File: config.mk
export PLATFORM = ihp-sg13g2
export DESIGN_NAME = mem_access_unit
export DESIGN_NICKNAME = d
export VERILOG_FILES = /design/src/rtl/mem_access_unit.sv
export SDC_FILE = /design/constraint.sdc
export NUM_CORES = 1
export LEC_CHECK = 0
export BUFFER_PORTS_ARGS = -buffer_cell sg13g2_buf_4
export CAP_MARGIN = 10
export CORE_ASPECT_RATIO = 0.6
export CORE_MARGIN = 20
export CORE_UTILIZATION = 45
export DETAILED_ROUTE_END_ITERATION = 8
export PLACE_DENSITY = 0.85
export SKIP_CTS_REPAIR_TIMING = 1
export SYNTH_ARGS = -nofsm -noshare
export SYNTH_HDL_FRONTEND = slang
export SYNTH_SLANG_ARGS = --single-unit
File: constraint.sdc
create_clock -name clk -period 1 [get_ports clk]
set_input_delay 0.05 -clock clk [delete_from_list [all_inputs] [get_ports clk]]
set_output_delay 0.05 -clock clk [all_outputs]
set_load 0.03 [all_outputs]
File: src/rtl/mem_access_unit.sv
// Load/store front-end for a synchronous byte-enabled block RAM.
// Optional build macro: MAU_ALIGN_CHECK_EN (misaligned half/word accesses become errors).
module mem_access_unit #(
  parameter int RAM_LATENCY = 1,
  parameter int ADDR_W      = 32
) (
  input  logic              clk,
  input  logic              resetn,
  input  logic              req_valid,
  output logic              req_ready,
  input  logic              req_we,
  input  logic [1:0]        req_size,
  input  logic              req_signed,
  input  logic [ADDR_W-1:0] req_addr,
  input  logic [31:0]       req_wdata,
  output logic              resp_valid,
  output logic [31:0]       resp_rdata,
  output logic              resp_err,
  output logic [ADDR_W-1:0] resp_badaddr,
  output logic              ram_en,
  output logic [3:0]        ram_we,
  output logic [ADDR_W-1:0] ram_addr,
  output logic [31:0]       ram_wdata,
  input  logic [31:0]       ram_rdata
);

  typedef enum logic [1:0] {S_IDLE, S_WAIT, S_RESP} state_e;

  state_e            state_q, state_d;
  logic [2:0]        cnt_q, cnt_d;
  logic [1:0]        ld_off_q, ld_off_d;
  logic [1:0]        ld_size_q, ld_size_d;
  logic              ld_sgn_q, ld_sgn_d;
  logic [31:0]       rdata_q, rdata_d;
  logic              err_q, err_d;
  logic [ADDR_W-1:0] bad_q, bad_d;

  logic              accept;
  logic              req_err;
  logic [1:0]        eff_off;
  logic [31:0]       rd_sh;
  logic [31:0]       rd_fmt;

  // Lane offset with low bits that a half/word cannot address forced to zero.
  always_comb begin
    case (req_size)
      2'd0:    eff_off = req_addr[1:0];
      2'd1:    eff_off = {req_addr[1], 1'b0};
      default: eff_off = 2'b00;
    endcase
  end

`ifdef MAU_ALIGN_CHECK_EN
  logic misalign;
  assign misalign = ((req_size == 2'd1) && req_addr[0]) ||
                    ((req_size == 2'd2) && (req_addr[1:0] != 2'b00));
  assign req_err  = (req_size == 2'd3) || misalign;
`else
  assign req_err  = (req_size == 2'd3);
`endif

  assign req_ready  = resetn && (state_q == S_IDLE);
  assign accept     = req_valid && req_ready;
  assign resp_valid = (state_q == S_RESP);
  assign resp_rdata   = rdata_q;
  assign resp_err     = err_q;
  assign resp_badaddr = bad_q;

  assign rd_sh = ram_rdata >> {ld_off_q, 3'b000};
  always_comb begin
    case (ld_size_q)
      2'd0:    rd_fmt = {{24{ld_sgn_q & rd_sh[7]}}, rd_sh[7:0]};
      2'd1:    rd_fmt = {{16{ld_sgn_q & rd_sh[15]}}, rd_sh[15:0]};
      default: rd_fmt = ram_rdata;
    endcase
  end

  always_comb begin
    state_d   = state_q;
    cnt_d     = cnt_q;
    ld_off_d  = ld_off_q;
    ld_size_d = ld_size_q;
    ld_sgn_d  = ld_sgn_q;
    rdata_d   = rdata_q;
    err_d     = err_q;
    bad_d     = bad_q;
    ram_en    = 1'b0;
    ram_we    = 4'b0000;
    ram_addr  = '0;
    ram_wdata = 32'h0;
    case (state_q)
      S_IDLE: begin
        if (accept) begin
          if (req_err) begin
            rdata_d = 32'h0;
            err_d   = 1'b1;
            bad_d   = req_addr;
            state_d = S_RESP;
          end else begin
            ram_en   = 1'b1;
            ram_addr = {2'b00, req_addr[ADDR_W-1:2]};
            err_d    = 1'b0;
            bad_d    = '0;
            if (req_we) begin
              case (req_size)
                2'd0: begin
                  ram_we    = 4'b0001 << eff_off;
                  ram_wdata = {4{req_wdata[7:0]}};
                end
                2'd1: begin
                  ram_we    = 4'b0011 << eff_off;
                  ram_wdata = {2{req_wdata[15:0]}};
                end
                default: begin
                  ram_we    = 4'b1111;
                  ram_wdata = req_wdata;
                end
              endcase
              rdata_d = 32'h0;
              state_d = S_RESP;
            end else begin
              ld_off_d  = eff_off;
              ld_size_d = req_size;
              ld_sgn_d  = req_signed;
              cnt_d     = 3'(RAM_LATENCY);
              state_d   = S_WAIT;
            end
          end
        end
      end
      S_WAIT: begin
        cnt_d = cnt_q - 3'd1;
        // Counter hits zero on this edge: RAM data is valid now.
        if (cnt_q == 3'd1) begin
          rdata_d = rd_fmt;
          state_d = S_RESP;
        end
      end
      S_RESP:  state_d = S_IDLE;
      default: state_d = S_IDLE;
    endcase
  end

  always_ff @(posedge clk or negedge resetn) begin
    if (!resetn) begin
      state_q   <= S_IDLE;
      cnt_q     <= 3'd0;
      ld_off_q  <= 2'd0;
      ld_size_q <= 2'd0;
      ld_sgn_q  <= 1'b0;
      rdata_q   <= 32'h0;
      err_q     <= 1'b0;
      bad_q     <= '0;
    end else begin
      state_q   <= state_d;
      cnt_q     <= cnt_d;
      ld_off_q  <= ld_off_d;
      ld_size_q <= ld_size_d;
      ld_sgn_q  <= ld_sgn_d;
      rdata_q   <= rdata_d;
      err_q     <= err_d;
      bad_q     <= bad_d;
    end
  end

endmodule

==> reports/qor.csv, run 1 <==
stage;metric;value;unit
route;Final ANT Viol Nets;0;
timing;Clock Skew;0.009118;ns
place;placed insts;888;
cells_and_area;fraction of layout cells with a size suffix above 1;39.98;%
logic_synthesis;Synth cell types;35;
timing;fin crit share;140.6;%
timing;Final Critical Period;1.406;ns
worst_setup_path;Critical Path Slowest Stage Cell;dfrbpq_2;
clocking;H-tree depth;4;
floorplanning;tapcell count;0;
cells_and_area;Util after Layout;86.92;%
global_routing;Overflow after GRT;0;
cells_and_area;most frequent cells in the layout;178 x buf_4, 93 x buf_8, 80 x buf_1, 72 x dfrbpq_1, 69 x o21ai_1;
worst_setup_path;CP max stage delay;0.18;ns
power;Psw;5.623;mW
cells_and_area;Final nets;1073;
global_routing;first-pass GRT wire length;43980;µm
floorplanning;Die H;147.0;µm
route;wire length on Metal3;15870;µm
logic_synthesis;Mapped Avg Cell Area;14.85;µm²
timing;setup total negative slack;-33.53;ns
logic_synthesis;multiplexer share of the synthesized area;7.652;%
logic_synthesis;simple logic cell fraction of the synthesized area;25.64;%
route;DR WL Metal4;3455;µm
global_routing;GR Util All Layers;12.17;%
route;Max Used Layer;Metal5;
power;PD cells;1097;nW/µm²
power;combinational share of power;43.5;%
clocking;CTS tree;done;
timing;relative slew slack;88.96;%
clocking;clock-pin slew on the worst setup and hold paths;0.03;ns
logic_synthesis;XOR/XNOR share of the synthesized area;0.3382;%
timing;Worst Tran Pin Value;0.2767;ns
logic_synthesis;post-synthesis register bit count;75;
logic_synthesis;Synth area leaders;dfrbpq_1 43%, o21ai_1 7.3%, mux2_1 6.8%, nand3_1 6.8%, and2_1 5.5%;
worst_setup_path;top cell family by delay on the critical path;buffers and inverters;
clocking;CTS Buffer Depth;2;
power;Clk pwr share;20.4;%
cells_and_area;commonest non-fill, non-tap cell in the layout;buf_4;
timing;unrepaired setup endpoints after global routing;true;
cells_and_area;ANT cells;0;
route;post-DR vias/cell;6.905;
power;Flop pwr share;36.0;%
logic_synthesis;main combinational cell family by area after synthesis;simple AND/OR/NAND/NOR gates;
run_status;status;finished, violations left;
timing;Final WS setup;-0.4062;ns
global_routing;initial antenna violation count;0;
worst_setup_path;CP Cell Sequence;or2_1 > nor3_2 > buf_2 > buf_8 > buf_2 > and2_1 > buf_8;
worst_setup_path;crit path kind;reg2out;
run_status;failing checks;max-fanout violations, negative setup slack;
place;PortBufs;236;
floorplanning;Die Wd;218.3;µm
timing;fin. max-slew vios;0;
place;GP Congestion;0.6187;
route;DRC;0;
logic_synthesis;complex-gate fraction of the synthesized area;14.83;%
clocking;worst-skew pair later-pin latency;0.30;ns
floorplanning;Initial Util;47.23;%
power;Worst VDD drop;0.02172;V
floorplanning;Core ar.;18170;µm²
logic_synthesis;largest area contributor in the netlist;dfrbpq_1;
floorplanning;Cell Rows;27;
clocking;CTS Sinks;75;
worst_setup_path;Crit Path Max Fanout;8;
route;wl on Metal2;18780;µm
cells_and_area;P&R area growth vs syn;84.04;%
place;post-place setup slack;-0.1695;ns
floorplanning;die area;32090;µm²
worst_setup_path;worst path bufs/invs;4;
global_routing;pin count of the biggest net entering global routing;17;
worst_setup_path;CP Capture Type;output port;
worst_setup_path;startpoint type of the worst setup path;register;
logic_synthesis;Post-Synthesis Cells;578;
clocking;Num CTS Buffers;17;
timing;FMAX;0.7112;GHz
timing;final hold vios;0;
worst_setup_path;CP required;0.95;ns
logic_synthesis;Synth warnings;1;
route;Routed WL;38300;µm
power;switching share of power;32.46;%
hold_path;Hold Path Class;in2reg;
logic_synthesis;sequential element share of the synthesized area;42.81;%
power;internal power;11.70;mW
route;wire per inst;39.36;µm
route;Initial DRC Count;935;
route;drt pass-1 iters;5;
clocking;CTS root buf;buf_8;
route;Vias;6719;
place;post-DP HPWL;25060;µm
timing;Min Hold Slack;0.0009899;ns
logic_synthesis;Synth top area share;42.81;%
flow_run;max_cap viols;0;
timing;pins over their fanout limit;1;
power;Leak;390.6;nW
logic_synthesis;Synth Cell Area;8584;µm²
global_routing;vias in the first global route;5785;
timing;setup violators final;142;
worst_setup_path;Worst Path Arrival;1.36;ns
floorplanning;IO Pins;239;
cells_and_area;Finished Layout Cells;973;
Yosys cell counts, drive strengths merged:
master and instances:
mux4 2, nand2b 26, mux2 32, nor2b 15, inv 37, nor2 26, or2 3, o21ai 69
dfrbpq 75, a21oi 17, and2 52, xor2 1, buf 61, tielo 1, nor3 19, and3 2
nand4 2, a21o 2, a22oi 23, nor4 2, or4 1, nand3b 7, nand3 64, nand2 22
or3 1, a221oi 15, xnor2 1
state kept, by name, indices dropped and copies added, names as in the netlist:
name and cells:
ld_sgn_q 1, cnt_q 3, state_q 2, resp_badaddr 32, ld_size_q 2, ld_off_q 2
resp_err 1, resp_rdata 32
stage by stage:
| step | power [mW] | cell area, µm² |
|---|---|---|
| after CTS | 16.01 | 13820 |
| after global placement | 12.30 | 13040 |
| after floorplan | 9.460 | 8764 |
| after global routing | 17.76 | 15800 |
| final | 17.32 | 15800 |
| after detailed placement | 12.52 | 13040 |
power groups by stage:
stage | logic, mW | clock network (mW) | registers (mW)
after floorplan | 2.56 | 0 | 6.90
after global placement | 6.16 | 0 | 6.14
after detailed placement | 6.33 | 0 | 6.19
after CTS | 6.40 | 3.45 | 6.16
after global routing | 7.83 | 3.64 | 6.29
final | 7.54 | 3.54 | 6.24
worst reg2reg max path, stage delays in order (launching register included):
cell	delay [ns]
dfrbpq_2	0.18
buf_1	0.13
nand2b_2	0.15
or3_2	0.24
a221oi_1	0.27
a21o_1	0.17
area by class of cell:
type                       count  area (µm²)
tie                            2       14.52
multi-input combinational    404        4335
clock buffer                  17       749.3
clock inverter                 5       27.22
sequential                    75        3680
fill                         481        2377
timing repair buffer         433        6791
inverter                      37       201.4
kinds of logic (layout without fill, tap and decap cells):
kind of cell              Yosys count  count (layout)
other                               1               2
and+or+nand+nor                   242             242
AOI/OAI and AO/OA                 126             126
buffers and inverters              98             492
xor gates and xnor gates            2               2
muxes                              34              34
DFF                                75              75
worst paths after layout:
check / slack [ns] / cells past startpoint / from / end
max: -0.41 / 7 / state_q[1]$_DFFE_PN0P_ / ram_addr[18]
min: 0.001 / 3 / ram_rdata[2] / resp_rdata[2]$_DFFE_PN0P_
max reg2reg: -0.24 / 5 / state_q[1]$_DFFE_PN0P_ / resp_rdata[7]$_DFFE_PN0P_
min reg2reg: 0.31 / 2 / resp_badaddr[27]$_DFFE_PN0P_ / resp_badaddr[27]$_DFFE_PN0P_
max in group asynchronous: 0.22 / 5 / resetn / resp_badaddr[2]$_DFFE_PN0P_
min in group asynchronous: 0.20 / 3 / resetn / resp_badaddr[18]$_DFFE_PN0P_
layer usage:
metal | global-route usage, % | vias up
Metal5 | 0 | -
Metal4 | 0.05565 | 34
Metal3 | 20.15 | 550
Metal2 | 29.55 | 3288
Metal1 | - | 2847
(Power assumes the default switching activity.)
==> inputs of run 2 (changes only) <==
Settings changed: ABC_AREA from default to 1, CORE_UTILIZATION 45 to 44, PLACE_DENSITY 0.85 to 0.84, RECOVER_POWER from default to 25.
==> run 2 against run 1 <==
Effect of this change: the flow still finishes with violations (max-fanout violations, negative setup slack); die area shrank 1.9%; clock skew barely moved; clock-buffer cell count unchanged; area after synthesis fell by 4.6%; critical endpoint is now ram_we[3]; highest routed layer unchanged.
==> reports/qor.csv, run 2 <==
stage;metric;value;unit;change
run_status;status;finished, violations left;;
run_status;failing checks;max-fanout violations, negative setup slack;;
logic_synthesis;simple logic cell fraction of the synthesized area;28.42;%;+2.8 points
power;Design Power;15.96;mW;-7.9%
place;post-place setup slack;-0.1274;ns;+0.04214 ns
timing;final hold vios;0;;unchanged
global_routing;initial antenna violation count;0;;unchanged
worst_setup_path;Crit Path Max Fanout;3;;-5
power;Clk pwr share;21.7;%;+1.3 points
floorplanning;tapcell count;0;;unchanged
cells_and_area;commonest non-fill, non-tap cell in the layout;buf_4;;
timing;Final WS setup;-0.4963;ns;-0.09014 ns
logic_synthesis;Synth cell types;25;;-29%
route;Vias;6123;;-8.9%
clocking;Num CTS Buffers;17;;unchanged
clocking;clock-pin slew on the worst setup and hold paths;0.03;ns;about the same
place;GP Congestion;0.6420;;+3.8%
timing;fin. max-slew vios;0;;unchanged
power;Worst VDD drop;0.02893;V;+33%
worst_setup_path;Worst Path Arrival;1.45;ns;+0.09 ns
place;post-DP HPWL;21920;µm;-13%
clocking;H-tree depth;4;;unchanged
floorplanning;Initial Util;45.66;%;-1.6 points
logic_synthesis;most common cell in the netlist;nand2_1;;
logic_synthesis;Synth area leaders;dfrbpq_1 45%, nand2_1 15%, nor2_1 7.7%, o21ai_1 6.5%, inv_1 4.9%;;
flow_run;max_cap viols;0;;unchanged
power;Flop pwr share;37.0;%;+1.0 points
floorplanning;Core ar.;17930;µm²;-1.3%
power;combinational share of power;41.2;%;-2.3 points
clocking;worst-skew pair later-pin latency;0.30;ns;about the same
cells_and_area;Util after Layout;82.40;%;-4.5 points
timing;Clock Skew;0.009593;ns;+0.0004752 ns
logic_synthesis;Post-synth top cells;169 x nand2_1, 87 x nor2_1, 75 x dfrbpq_1;;
power;Psw;5.203;mW;-7.5%
power;internal power;10.76;mW;-8.1%
timing;fin crit share;149.6;%;+9.0 points
route;Routed WL;32930;µm;-14%
power;PD cells;1080;nW/µm²;-1.5%
route;Final ANT Viol Nets;0;;unchanged
global_routing;GR Util All Layers;10.87;%;-1.3 points
cells_and_area;most frequent cells in the layout;197 x buf_4, 165 x nand2_1, 78 x inv_1, 73 x dfrbpq_1, 67 x buf_8;;
logic_synthesis;Mapped Avg Cell Area;12.95;µm²;-13%
logic_synthesis;multiplexer share of the synthesized area;0.2216;%;-7.4 points
logic_synthesis;Synth warnings;1;;unchanged
place;PortBufs;236;;unchanged
floorplanning;Die H;145.7;µm;-0.90%
floorplanning;Cell Rows;27;;unchanged
timing;relative slew slack;89.40;%;+0.43 points
logic_synthesis;Post-Synthesis Cells;632;;+9.3%
clocking;CTS root buf;buf_8;;
worst_setup_path;CP required;0.95;ns;about the same
timing;unrepaired setup endpoints after global routing;true;;
route;drt pass-1 iters;5;;unchanged
logic_synthesis;Synth Cell Area;8187;µm²;-4.6%
cells_and_area;P&R area growth vs syn;80.47;%;
timing;setup violators final;141;;-0.70%
cells_and_area;Final nets;1102;;+2.7%
logic_synthesis;XOR/XNOR share of the synthesized area;0.1773;%;-0.16 points
global_routing;first-pass GRT wire length;39100;µm;-11%
timing;Final Critical Period;1.496;ns;+0.09014 ns
floorplanning;IO Pins;239;;unchanged
timing;Min Hold Slack;0.04477;ns;+0.04378 ns
timing;FMAX;0.6683;GHz;-6.0%
route;Initial DRC Count;605;;-35%
floorplanning;Die Wd;216.1;µm;-1.0%
logic_synthesis;sequential element share of the synthesized area;44.88;%;+2.1 points
global_routing;pin count of the biggest net entering global routing;17;;unchanged
global_routing;Overflow after GRT;0;;unchanged
route;wire length on Metal3;14060;µm;-11%
clocking;CTS tree;done;;
worst_setup_path;crit path kind;reg2out;;
route;DR WL Metal4;2696;µm;-22%
timing;pins over their fanout limit;1;;unchanged
logic_synthesis;Top FF cell, synth;dfrbpq_1;;
floorplanning;die area;31480;µm²;-1.9%
logic_synthesis;complex-gate fraction of the synthesized area;15.49;%;+0.66 points
global_routing;vias in the first global route;5452;;-5.8%
clocking;CTS Sinks;75;;unchanged
worst_setup_path;startpoint type of the worst setup path;register;;
route;DRC;0;;unchanged
logic_synthesis;post-synthesis register bit count;75;;unchanged
worst_setup_path;CP Capture Type;output port;;
timing;Worst Tran Pin Value;0.2659;ns;-0.01086 ns
hold_path;Hold Path Class;in2reg;;
cells_and_area;ANT cells;0;;unchanged
logic_synthesis;largest area contributor in the netlist;dfrbpq_1;;
logic_synthesis;main combinational cell family by area after synthesis;simple AND/OR/NAND/NOR gates;;
power;Leak;402.5;nW;+3.0%
route;wire per inst;32.86;µm;-17%
route;wl on Metal2;16020;µm;-15%
clocking;CTS Buffer Depth;2;;unchanged
logic_synthesis;Synth top area share;44.88;%;+2.1 points
power;switching share of power;32.60;%;+0.14 points
cells_and_area;fraction of layout cells with a size suffix above 1;39.32;%;-0.66 points
route;post-DR vias/cell;6.111;;-12%
## run 2: cell types whose count changed in the layout (fill, tap and decap cells not counted), sizes merged, moves of 15 or more
cell / before / now
nand2: 22 / 173
mux2: 32 / 1
nor3: 19 / 3
a221oi: 15 / 0
and2: 52 / 0
buf: 408 / 373
inv: 42 / 82
nand2b: 26 / 2
nor2: 26 / 90
a21oi: 17 / 44
nand3: 64 / 30
## run 2: power by group through the flow
stage,clock (mW),combinational [mW],sequential (mW)
global placement,0,5.42,5.86
floorplan,0,2.53,6.48
global route,3.61,7.01,5.97
finish,3.47,6.58,5.91
detailed placement,0,5.61,5.89
CTS,3.46,5.66,5.87
## run 2: final timing paths
check	startpoint	to	slack (ns)	depth (start not counted)
hold reg to reg	resp_badaddr[21]$_DFFE_PN0P_	resp_badaddr[21]$_DFFE_PN0P_	0.29	2
setup / recovery	state_q[1]$_DFFE_PN0P_	ram_we[3]	-0.50	9
max in group asynchronous	resetn	ld_size_q[1]$_DFFE_PN0P_	0.22	4
hold / removal	req_size[0]	ld_off_q[0]$_DFFE_PN0P_	0.04	4
min in group asynchronous	resetn	resp_rdata[12]$_DFFE_PN0P_	0.20	2
setup reg to reg	state_q[1]$_DFFE_PN0P_	resp_rdata[0]$_DFFE_PN0P_	-0.38	9
## run 2: layout make-up
cell class / count / area (µm²)
flip-flops and latches: 75 / 3678
tie cells: 2 / 14.52
fillers: 577 / 3155
clock buffers: 17 / 749.3
repair buffers: 390 / 5991
multi-input cells: 436 / 3885
clock inverters: 5 / 27.22
inverters: 77 / 430.0
## run 2: worst max-delay path, stage by stage (launching register included)
cell and delay (ns):
dfrbpq_2 0.19, nor3_2 0.14, nand2_2 0.11, nor2_2 0.10, inv_2 0.05, nor2_2 0.11, buf_2 0.11, o21ai_1 0.08
a21oi_1 0.12, buf_4 0.15
## run 2: routing by layer
| layer | global-route usage [%] | part of all wire (%) |
|---|---|---|
| Metal5 | 0 | 0.46 |
| Metal4 | 0.7643 | 8.2 |
| Metal3 | 18.48 | 43 |
| Metal2 | 25.08 | 49 |
## run 2: cell families (layout without fill, tap and decap cells)
logic type	count (synthesis)	in the layout
compound gates	131	131
xor+xnor	1	1
buf+inv	120	489
flops	75	75
mux	1	1
other cells	1	2
simple gates	303	303
## run 2: per-stage QoR
stage	TNS [ns]	instances	cell area [µm²]
global route	-48.07	1002	14770
CTS	-28.75	953	13070
finish	-38.66	1002	14770
floorplan	-30.03	633	8354
global placement	-3.748	931	12290
detailed placement	-7.921	931	12290
